### src/rtl/cdb_wb_arbiter.sv
// Round-robin arbiter sharing the commit_rename writeback port among N_FU functional units.
// One registered output stage. A flush drops the held packet. Saturating conflict counter.
//
// out_v | meaning
// 0     | output stage empty; can accept a grant
// 1     | packet held on wb_pkt; a grant is allowed only when wb_ready drains it
module cdb_wb_arbiter #(
  parameter int  N_FU    = 3,
  parameter int  N_FU_W  = $clog2(N_FU),
  parameter int  CNT_W   = 16,
  parameter type fu_wb_t = logic [31:0]
) (
  input  logic                  clk,
  input  logic                  rst_n,
  input  logic [N_FU-1:0]       fu_valid,
  output logic [N_FU-1:0]       fu_ready,
  input  fu_wb_t [N_FU-1:0]     fu_pkt,
  output logic                  wb_valid,
  input  logic                  wb_ready,
  output fu_wb_t                wb_pkt,
  input  logic                  flush_valid,
  output logic [N_FU_W-1:0]     grant_idx,
  output logic [CNT_W-1:0]      conflict_cnt
);

  logic              out_v;
  fu_wb_t            out_pkt;
  logic [N_FU_W-1:0] rr_ptr;
  logic [N_FU_W-1:0] win;
  logic [N_FU_W-1:0] cand;
  logic              grant;
  logic              can_load;
  int                idx;

  // rst_n is folded in so no FU sees a handshake while reset is held
  assign can_load = rst_n && (!out_v || wb_ready) && !flush_valid;

  always_comb begin
    grant = 1'b0;
    win   = '0;
    idx   = 0;
    cand  = '0;
    for (int k = 0; k < N_FU; k++) begin
      idx = int'(rr_ptr) + k;
      if (idx >= N_FU) idx = idx - N_FU;
      cand = N_FU_W'(idx);
      if (can_load && !grant && fu_valid[cand]) begin
        grant = 1'b1;
        win   = cand;
      end
    end
  end

  assign fu_ready  = grant ? (N_FU'(1) << win) : '0;
  assign grant_idx = win;
  assign wb_valid  = out_v;
  assign wb_pkt    = out_pkt;

  always_ff @(posedge clk or negedge rst_n) begin
    if (!rst_n) begin
      out_v        <= 1'b0;
      out_pkt      <= '0;
      rr_ptr       <= '0;
      conflict_cnt <= '0;
    end else begin
      if (flush_valid) begin
        out_v <= 1'b0;
      end else if (grant) begin
        out_v   <= 1'b1;
        out_pkt <= fu_pkt[win];
        rr_ptr  <= (win == N_FU_W'(N_FU - 1)) ? '0 : win + N_FU_W'(1);
      end else if (wb_ready) begin
        out_v <= 1'b0;
      end
      if (grant && ($countones(fu_valid) >= 2) && (conflict_cnt != '1))
        conflict_cnt <= conflict_cnt + CNT_W'(1);
    end
  end

endmodule

### config.mk
export PLATFORM = ihp-sg13g2
export DESIGN_NAME = cdb_wb_arbiter
export DESIGN_NICKNAME = d
export VERILOG_FILES = /design/src/rtl/cdb_wb_arbiter.sv
export SDC_FILE = /design/constraint.sdc
export NUM_CORES = 1
export LEC_CHECK = 0
export ABC_AREA = 1
export BUFFER_PORTS_ARGS = -buffer_cell sg13g2_buf_4
export CORE_MARGIN = 22
export CORE_UTILIZATION = 40
export CTS_BUF_LIST = sg13g2_buf_4 sg13g2_buf_8
export DETAILED_ROUTE_END_ITERATION = 8
export GPL_TIMING_DRIVEN = 0
export PLACE_DENSITY = 0.76
export SLEW_MARGIN = 20
export SYNTH_ARGS = -nofsm -noshare
export SYNTH_HDL_FRONTEND = slang
export SYNTH_SLANG_ARGS = --single-unit
export TNS_END_PERCENT = 1
### constraint.sdc
create_clock -name clk -period 1.9 [get_ports clk]
set_input_delay 0.285 -clock clk [delete_from_list [all_inputs] [get_ports clk]]
set_output_delay 0.285 -clock clk [all_outputs]
set_load 0.005 [all_outputs]
# ---- Word level (Yosys, flattened, before mapping)
# Cells that the tools add are included.
dict set report op_classes {
  addsub 9
  order_cmp 8
  eq_ne 2
  shift 1
  muxes 22
  bitwise 1
  reduce_logical 16
}
# op n
set ops {}
lappend ops {{binary-select mux 32 bit (select 2 bit)} 1}
lappend ops {{two-way mux 32 bit} 1}
lappend ops {{adder 16 x 1 -> 16 bit, second input constant} 1}
lappend ops {{!= test 16 bit, second input constant} 1}
lappend ops {{two-way mux 2 bit} 7}
lappend ops {{less-than comparator 2 x 3 -> 1 bit, second input constant} 4}
lappend ops {{greater-or-equal comparator 3 x 2 -> 1 bit, second input constant} 3}
lappend ops {{logical AND 1 bit} 9}
lappend ops {{two-way mux 1 bit} 9}
lappend ops {{binary-select mux 1 bit (select 2 bit)} 3}
lappend ops {{subtractor 2 bit, second input constant} 3}
lappend ops {{zero test 1 bit} 4}
lappend ops {{adder 2 x 1 -> 3 bit} 1}
lappend ops {{adder 2 x 1 -> 3 bit, second input constant} 1}
lappend ops {{adder 2 x 2 -> 3 bit, second input constant} 1}
lappend ops {{two-way mux 3 bit} 1}
lappend ops {{nonzero test 3 bit} 1}
lappend ops {{<< shifter 1 x 2 -> 3 bit, first input constant} 1}
lappend ops {{adder 1 x 1 -> 2 bit} 1}
lappend ops {{adder 2 x 1 -> 2 bit, second input constant} 1}
lappend ops {{equality test 2 bit, second input constant} 1}
lappend ops {{greater-or-equal comparator 2 bit, second input constant} 1}
lappend ops {{AND reduction 2 bit} 1}
lappend ops {{logical OR 1 bit} 1}
lappend ops {{inverter 1 bit} 1}
dict set report word_totals {
  regBits 51
  input_bits 103
}

# ---- Depth between registers and ports, before layout
# Gate-level depths: netlist of the first run.
dict set report depth {
  depth_word 16
  ltp_mapped 16
}

# ---- Worst setup path before layout of the first run
# OpenSTA, ideal clock, no wires.
dict set report synth_timing {
  path_type {register to output}
  startpoint {register rr_ptr[1]}
  endpoint {output port fu_ready[0]}
  arrival_ns 1.361
  t_required_ns 1.615
  setup_slack_ns 0.254
  stages_incl_launch_ff 15
  n_path_buf 2
  path_cell_list {dfrbpq_1 -> inv_1 -> nor2_1 -> nor2_1 -> nand2_1 -> nand2_1 -> o21ai_1 -> nor3_1 -> nor2_1 -> buf_1 -> inv_1 -> buf_1 -> nor2_1 -> nand2_1 -> inv_1}
}
dict set report synth_between {
  elab_chain_cells 16
  word_cells_on_any_way 32
  cone_classes {add/sub (5); order compare (3); shift (1); mux (16); reduce/logical (7)}
}
# item line_no
set synth_rtl {}
lappend synth_rtl {{start, declared} 28} ;# logic [N_FU_W-1:0] rr_ptr;
lappend synth_rtl {{start signal, assigned} 71} ;# rr_ptr <= (win == N_FU_W'(N_FU - 1)) ? '0 : win + N_FU_W'(1);
lappend synth_rtl {{parallel branches: the longest is 15 deep, another holds adder 2 x 1 -> 3 bit} n/a}
lappend synth_rtl {{two-way mux 3 bit (*)} 54} ;# assign fu_ready = grant ? (N_FU'(1) << win) : '0;
lappend synth_rtl {{end, declared} 16} ;# output logic [N_FU-1:0] fu_ready,
# Every way passes the cells marked *. The select of a mux whose other input is x is not followed.

# ---- Worst setup path in the final report of the first run
# Ends and elaborated chain as after synthesis.

==> impl_metrics.yaml, run 1 <==
drt:
  drc: 0
  wire_per_inst_microns: 25.9
  wl_microns: 18800
  drtIter0Drc: 214
  post_drt_via_cell_ratio: 5.39
  first_pass_iters: 4
  ant_nets: 0
  num_vias: 3918
global_route:
  grt_pass1_wl_microns: 27200
  grt_overflow: 0
  grt_usage_pct: 9.12
  grt_max_degree: 9
  grt_pass1_vias: 3917
  antenna_found_initial: 0
sta:
  slew_violations: 0
  setup_viol: 1
  setup_tns_ns: -0.0197
  fmax_ghz: 0.521
  finClkSkew_ns: 0.00564
  rsz0062_at_grt: "true"
  fin_crit_ns: 1.92
  tightest_slew_ns: 0.250
  hold_violations: 0
  post-route-period-util_pct: 101
  worst_slack_ns: -0.0197
  holdWs_ns: 0.210
  slew_headroom_pct: 90.0
  drv_fanout: 0
floorplanning:
  die_h_microns: 165
  start_util_pct: 41.4
  placementRows: 31
  coreArea_sq_um: 14200
  die_area_sq_um: 27300
  dieWidth_microns: 165
  well_tap_count: 0
  ios: 157
finish:
  layout.cells.most_common_list: "buf_4, nand2_1, nand3_1, buf_1, nor2_1"
  fillers: 729
  area_growth_pct: 58.9
  diodes: 0
  final_common_cell: "buf_4"
  nets: 827
  drive_gt1_share_pct: 34.5
placed_design:
  portBuffers: 156
  dp.final_hpwl_microns: 14700
  gp_congestion: 0.603
synthesis:
  synth_nets: 579
  netlist-cell-type-count: 19
  syn_inst: 476
  syn_area_per_cell_sq_um: 12.3
  ys_seq_area_share_pct: 42.5
  ys_ff_latch: 51
  syn-cell-area_sq_um: 5880
  yosysWarnings: 1
setup_path:
  end_kind: "primary output"
  cp_data_required_time_ns: 1.62
  worstSetupStartpointType: "flop"
  path_max_fanout: 5
  crit_arrival_ns: 1.63
  path_class: "reg -> out"
run_status:
  violations: "negative setup slack"
  status: "finished with violations"
hold_path:
  hold_path.class: "in -> reg"
clocking:
  root_buffer: "buf_4"
  cts_sinks: 51
  cts_tree: "done"
  clkTransAtPathRegs_ns: 0.05
  numCtsBuffers: 9
  clock_latency_ns: 0.24
  htreeDepth: 3
  cts.path.max_buffers: 2
power:
  leakage_nw: 379
  p_per_area_nw_per_um2: 520
  vdd_ir_drop_max_v: 0.0103
flow_run:
  maxCapViolations: 0
[cell type report]
cell class                      instances  area [sq um]  share of cell area [%]
Clock buffer                            9           131                    1.40
Multi-Input combinational cell        340          2940                    31.5
Timing Repair Buffer                  240          3150                    33.8
Buffer                                 23           243                    2.60
Sequential cell                        51          2500                    26.8
Inverter                               59           339                    3.63
Clock inverter                          5          27.2                   0.291
[metrics by stage]
stage               instance area (sq um)  std cells  power (mW)  setup slack (ns)  util [%]
floorplan                            5880        476        2.96             0.254         -
global placement                     8140        632        3.82            -0.470      57.4
global route                         9340        727        5.13            -0.117      65.9
CTS                                  8870        705        4.57           -0.0486      62.6
detailed placement                   8370        664        3.96            -0.787      59.1
finish                               9340        727        4.85           -0.0197      65.9
[synth_stat cells]
cell type	n	share of area (%)
xnor2_1	4	0.99
o21ai_1	10	1.5
nor2b_1	5	0.77
dfrbpq_1	51	43
nor2_1	78	9.6
nor3_2	3	0.83
nor3_1	3	0.46
buf_8	1	0.40
nand2_2	12	2.2
nand3_1	82	13
buf_2	1	0.15
xor2_1	3	0.74
buf_1	24	3.0
a22oi_1	3	0.55
inv_1	59	5.5
nand4_1	1	0.19
nand2b_1	32	4.9
nand2_1	101	12
a21oi_1	3	0.46
[path summary, 6_finish.rpt]
check,start,endpoint,slack (ns),cells after the start
worst max-delay path,rr_ptr[1]$_DFFE_PN0P_,fu_ready[0],-0.02,15
worst min-delay path,flush_valid,wb_valid$_DFFE_PN0P_,0.21,2
worst max register to register,rr_ptr[1]$_DFFE_PN0P_,wb_pkt[21]$_DFFE_PN0P_,0.06,20
worst min register to register,wb_pkt[0]$_DFFE_PN0P_,wb_pkt[0]$_DFFE_PN0P_,0.30,2
max in group asynchronous,rst_n,conflict_cnt[3]$_DFFE_PN0P_,0.88,4
min in group asynchronous,rst_n,rr_ptr[0]$_DFFE_PN0P_,0.28,1
[cell families after synthesis]
family          Yosys count  synth area share [%]
xor+xnor                  7                  1.73
simple gates            317                  44.2
buf+inv                  85                  8.99
compound gates           16                  2.56
flops                    51                  42.5
[worst max-delay path, stage by stage (launching register included)]
cell      delay [ns]
dfrbpq_1        0.19
buf_2           0.08
nor2_2          0.11
nor2_2          0.08
nand2_1         0.06
nand2_2         0.06
o21ai_1         0.16
buf_2           0.13
nor3_2          0.05
nor2_2          0.11
inv_4           0.06
buf_16          0.08
nor2_2          0.06
nand2_2         0.07
inv_2           0.04
buf_8           0.07
[where the power goes]
group	internal [mW]	total, mW	switching (mW)
clock	0.183	0.433	0.250
sequential	2.00	2.16	0.158
combinational	1.22	2.26	1.04
total	3.40	4.85	1.45
[repair_timing]
action / 4_1_cts / 5_1_grt
pin swaps: 10 / 22
setup buffers: 29 / 27
hold buffers: 0 / 0
gates resized for setup: 37 / 69
endpoints found under the setup margin: 49 / 55
[state kept, by name (all words and copies together) (netlist names)]
| name | flops |
|---|---|
| rr_ptr | 2 |
| wb_valid | 1 |
| wb_pkt | 32 |
| conflict_cnt | 16 |
[metal layers]
metal	up-vias	global-route usage [%]	wire length (microns)
Metal5	-	0	0
Metal4	0	0	968
Metal3	151	14.2	8260
Metal2	1755	23.3	9590
Metal1	2012	-	-
No activity file was read; power rests on OpenSTA's default activity.
==> run 2: changes to the inputs <==
--- a/config.mk
+++ b/config.mk
@@ -11,6 +11,6 @@
 export CORE_UTILIZATION = 40
 export CTS_BUF_LIST = sg13g2_buf_4 sg13g2_buf_8
+export CTS_CLUSTER_DIAMETER = 60
 export DETAILED_ROUTE_END_ITERATION = 8
-export GPL_TIMING_DRIVEN = 0
 export PLACE_DENSITY = 0.76
 export SLEW_MARGIN = 20
==> constraint.sdc (replaced) <==
create_clock -name clk -period 1.9 [get_ports clk]
set_input_delay 0.19 -clock clk [delete_from_list [all_inputs] [get_ports clk]]
set_output_delay 0.19 -clock clk [all_outputs]
set_load 0.005 [all_outputs]
==> run 2 against run 1 <==
Against the previous run:
- the run now ends clean
- non-clock buffer count is 51 lower
- register-to-register slack better by 0.11 ns
- clock skew is 0.0019 ns lower
- die area stayed put
- critical path depth is 2 lower
- sequential share of layout area is 2.4 points higher
- global-route usage is 1.2 points lower
- clock-buffer cell count stayed put
==> impl_metrics.yaml, run 2 (synthesis gave the netlist of run 1 again) <==
drt:
  wl_metal4_microns: 298
  post_drt_via_cell_ratio: 5.10
  metal3_length_microns: 7080
  drt-metal2-wl_microns: 8390
  wl_microns: 15800
  drc: 0
  first_pass_iters: 4
  ant_nets: 0
  wire_per_inst_microns: 23.3
  drtIter0Drc: 119
  num_vias: 3450
placed_design:
  portBuffers: 156
  place_ws_ns: 0.0381
  dp_cells: 655
  dp.final_hpwl_microns: 13400
  gp_congestion: 0.607
clocking:
  cts.path.max_buffers: 2
  clkTransAtPathRegs_ns: 0.05
  root_buffer: "buf_4"
  cts_sinks: 51
  hold_buffers: 0
  numCtsBuffers: 9
  cts_tree: "done"
  htreeDepth: 3
  clock_latency_ns: 0.23
setup_path:
  crit_arrival_ns: 1.55
  cp_data_required_time_ns: 1.71
  path_class: "reg -> out"
  path_max_fanout: 7
  crit_path_max_incr_delay_ns: 0.19
  crit_path_cell_trace: "inv_1, nor2_1, buf_1, a22oi_1, nand2_2, o21ai_1, nor3_1, nor2_1, inv_2, nor2_1, nand2_1, inv_1, buf_4"
  critPathSlowestCell: "dfrbpq_1"
  worstSetupStartpointType: "flop"
  crit_path_frequent_cell: "nor2_1"
  end_kind: "primary output"
power:
  leakage_nw: 404
  p_total_mw: 4.31
  p_per_area_nw_per_um2: 503
  vdd_ir_drop_max_v: 0.0170
sta:
  post-route-period-util_pct: 91.5
  setup_viol: 0
  setup_tns_ns: 0
  tightest_slew_ns: 0.227
  finClkSkew_ns: 0.00373
  slew_headroom_pct: 91.0
  hold_violations: 0
  drv_fanout: 0
  fmax_ghz: 0.575
  rsz0062_at_grt: "false"
  worst_slack_ns: 0.161
  fin_crit_ns: 1.74
  slew_violations: 0
finish:
  final_cells: 676
  drive_gt1_share_pct: 29.0
  largest_reg_flops: 32
  fin_util_pct: 60.5
  diodes: 0
  fillers: 812
  layout.cells.most_common_list: "buf_4, nand2_1, nand3_1, nor2_1, inv_1"
  final_common_cell: "buf_4"
  nets: 776
  area_growth_pct: 46.0
floorplanning:
  dieWidth_microns: 165
  start_util_pct: 41.4
  coreArea_sq_um: 14200
  well_tap_count: 0
  ios: 157
  die_area_sq_um: 27300
  placementRows: 31
  die_h_microns: 165
global_route:
  grtUsagemetal4_pct: 0.136
  grt_usage_pct: 7.96
  grt_use_metal2_pct: 19.7
  grt_pass1_vias: 3668
  busiest_layer: "Metal2"
  use_metal3_pct: 12.8
  grt_max_degree: 9
  grt_pass1_wl_microns: 24000
  grt_overflow: 0
  antenna_found_initial: 0
hold_path:
  hold_path.class: "in -> reg"
flow_run:
  maxCapViolations: 0
run_status:
  status: "finished clean"
run 2: area by class of cell:
type | count | area [sq um] | share of cell area (%)
Sequential cell | 51 | 2500 | 29.2
Inverter | 59 | 328 | 3.83
Timing Repair Buffer | 212 | 2730 | 31.8
Clock inverter | 5 | 27.2 | 0.317
Multi-Input combinational cell | 340 | 2860 | 33.3
Clock buffer | 9 | 131 | 1.52
run 2: routing by layer:
metal / share of wire, % / vias to the layer above
Metal1: - / 1913
Metal5: 0 / -
Metal3: 45 / 62
Metal2: 53 / 1475
Metal4: 1.9 / 0
run 2: worst paths after layout:
path                                        start                      endpoint  slack, ns  cells past startpoint
min in group asynchronous                   rst_n        wb_pkt[21]$_DFFE_PN0P_       0.17                      1
max reg2reg                 rr_ptr[1]$_DFFE_PN0P_        wb_pkt[10]$_DFFE_PN0P_       0.17                     15
min reg2reg                wb_pkt[13]$_DFFE_PN0P_        wb_pkt[13]$_DFFE_PN0P_       0.30                      2
max                         rr_ptr[1]$_DFFE_PN0P_                   fu_ready[0]       0.16                     13
min                                   flush_valid          wb_valid$_DFFE_PN0P_       0.11                      2
max in group asynchronous                   rst_n  conflict_cnt[14]$_DFFE_PN0P_       0.98                      4
run 2: timing repair:
| item | CTS | global route |
|---|---|---|
| setup buffers | 0 | 7 |
| resized for setup | 3 | 6 |
| pin swaps | 0 | 5 |
| setup endpoints to repair | 3 | 16 |
run 2: where the power goes:
part	switching, mW	internal (mW)
combinational	0.843	0.897
sequential	0.154	2.00
clock	0.236	0.183
total	1.23	3.08
run 2: metrics by stage:
step	instance area (sq um)	hold WS, ns
after floorplan	5880	0.271
after detailed placement	8340	0.286
after global placement	8340	0.284
final	8570	0.105
after CTS	8510	0.0948
after global routing	8570	0.0885
run 2: critical path: cells and delay by family, from the launching register on:
| kind | cells | cell delay [ns] |
|---|---|---|
| AOI/OAI and AO/OA | 2 | 0.27 |
| buffers and inverters | 5 | 0.39 |
| DFF | 1 | 0.19 |
| and+or+nand+nor | 6 | 0.46 |
==> run 3: changes to the inputs <==
CORE_ASPECT_RATIO = 0.9   (was not set)
==> run 3 against run 2 <==
Against the previous run:
- critical path depth unchanged
- final cell count fell by 0.15%
- clock-buffer cell count did not move
- sequential power about the same
- design area is 0.40% lower
- global-route usage barely moved
- hold slack improved by 0.0030 ns
- flip-flop and latch count is the same
- routed wire length rose by 1.5%
- combinational power hardly changed
- clock power about the same
- largest power group unchanged
- worst setup slack improved by 0.014 ns
==> impl_metrics.yaml, run 3 (synthesis gave the netlist of run 1 again) <==
placed_design:
  dp_cells: 659
  place_ws_ns: 0.132
  gp_congestion: 0.596
  portBuffers: 156
  dp.final_hpwl_microns: 13600
power:
  p_total_mw: 4.31
  p_per_area_nw_per_um2: 505
  leakage_nw: 430
  vdd_ir_drop_max_v: 0.0181
sta:
  tightest_slew_ns: 0.239
  post-route-period-util_pct: 90.8
  drv_fanout: 0
  rsz0062_at_grt: "false"
  fmax_ghz: 0.580
  setup_viol: 0
  slew_violations: 0
  fin_crit_ns: 1.73
  setup_tns_ns: 0
  hold_violations: 0
  worst_slack_ns: 0.175
  slew_headroom_pct: 90.5
  finClkSkew_ns: 0.00790
setup_path:
  worstSetupStartpointType: "flop"
  cp_data_required_time_ns: 1.71
  critPathSlowestCell: "dfrbpq_1"
  crit_arrival_ns: 1.54
  r2r_slack_ns: 0.20
  end_kind: "primary output"
  path_class: "reg -> out"
  crit_path_cell_trace: "inv_1, nor2_2, nor2_2, nand2_1, nand2_1, o21ai_1, nor3_1, nor2_1, inv_1, nor2_1, nand2_1, inv_1, buf_4"
  crit_path_max_incr_delay_ns: 0.20
  path_max_fanout: 6
clocking:
  clkTransAtPathRegs_ns: 0.05
  root_buffer: "buf_4"
  htreeDepth: 3
  hold_buffers: 0
  cts_sinks: 51
  cts_tree: "done"
  clock_latency_ns: 0.23
  cts.path.max_buffers: 2
  numCtsBuffers: 9
floorplanning:
  start_util_pct: 40.7
  die_h_microns: 159
  well_tap_count: 0
  die_area_sq_um: 27300
  ios: 157
  dieWidth_microns: 172
  coreArea_sq_um: 14400
  placementRows: 30
hold_path:
  hold_path.class: "in -> reg"
drt:
  drtIter0Drc: 178
  metal3_length_microns: 7120
  ant_nets: 0
  wl_metal4_microns: 228
  num_vias: 3526
  wire_per_inst_microns: 23.7
  drt-metal2-wl_microns: 8670
  post_drt_via_cell_ratio: 5.22
  wl_microns: 16000
  first_pass_iters: 4
  drc: 0
global_route:
  grt_pass1_vias: 3590
  antenna_found_initial: 0
  grt_overflow: 0
  grt_max_degree: 9
  grt_pass1_wl_microns: 24500
  grt_usage_pct: 7.95
finish:
  diodes: 0
  nets: 775
  layout.cells.most_common_list: "buf_4, nand2_1, nand3_1, nor2_1, inv_1"
  final_cells: 675
  fillers: 797
  area_growth_pct: 45.4
  drive_gt1_share_pct: 28.7
  final_common_cell: "buf_4"
  largest_reg_flops: 32
run_status:
  status: "finished clean"
flow_run:
  maxCapViolations: 0
-- run 3: timing repair --
action | CTS | global route
endpoints found under the setup margin | 1 | 14
gates cloned | 0 | 0
setup buffers | 0 | 2
resized for setup | 1 | 7
pin swaps | 0 | 1
-- run 3: metrics by stage --
stage          area (sq um)  hold slack [ns]  utilization, %
2_1_floorplan          5880            0.271               -
5_1_grt                8540           0.0825            59.2
3_3_place_gp           8330            0.286            57.8
6_report               8540            0.108            59.2
3_5_place_dp           8330            0.287            57.8
4_1_cts                8490           0.0953            58.9
-- run 3: critical path: cells and delay by family (launching register included) --
family                 cells  cell delay, ns
buffers and inverters      4            0.27
AO/OA/AOI/OAI              1            0.17
flip-flops                 1            0.20
AND/OR/NAND/NOR            8            0.66
-- run 3: final timing paths --
path / start / end / cells past startpoint
setup reg to reg: rr_ptr[1]$_DFFE_PN0P_ / wb_pkt[4]$_DFFE_PN0P_ / 14
max in group asynchronous: rst_n / wb_pkt[14]$_DFFE_PN0P_ / 4
hold / removal: flush_valid / wb_valid$_DFFE_PN0P_ / 2
setup / recovery: rr_ptr[0]$_DFFE_PN0P_ / fu_ready[0] / 13
min in group asynchronous: rst_n / wb_pkt[28]$_DFFE_PN0P_ / 1
hold reg to reg: wb_pkt[19]$_DFFE_PN0P_ / wb_pkt[19]$_DFFE_PN0P_ / 2
-- run 3: per-layer routing --
layer | global-route usage (%) | up-vias | share of wire, %
Metal5 | 0 | - | 0
Metal4 | 0 | 0 | 1.4
Metal3 | 12.7 | 54 | 44
Metal2 | 19.8 | 1570 | 54
Metal1 | - | 1902 | -
-- run 3: layout make-up --
cell class | instances | area (sq um) | share of cell area (%)
repair buffers | 211 | 2700 | 31.6
inverters | 59 | 323 | 3.78
multi-input cells | 340 | 2860 | 33.5
clock inverters | 5 | 27.2 | 0.319
clock buffers | 9 | 131 | 1.53
flip-flops and latches | 51 | 2500 | 29.3
-- run 3: power by group --
part | internal, mW | switching, mW | total, mW
logic | 0.890 | 0.848 | 1.74
registers | 2.00 | 0.157 | 2.16
clock network | 0.183 | 0.237 | 0.420
total | 3.07 | 1.24 | 4.31
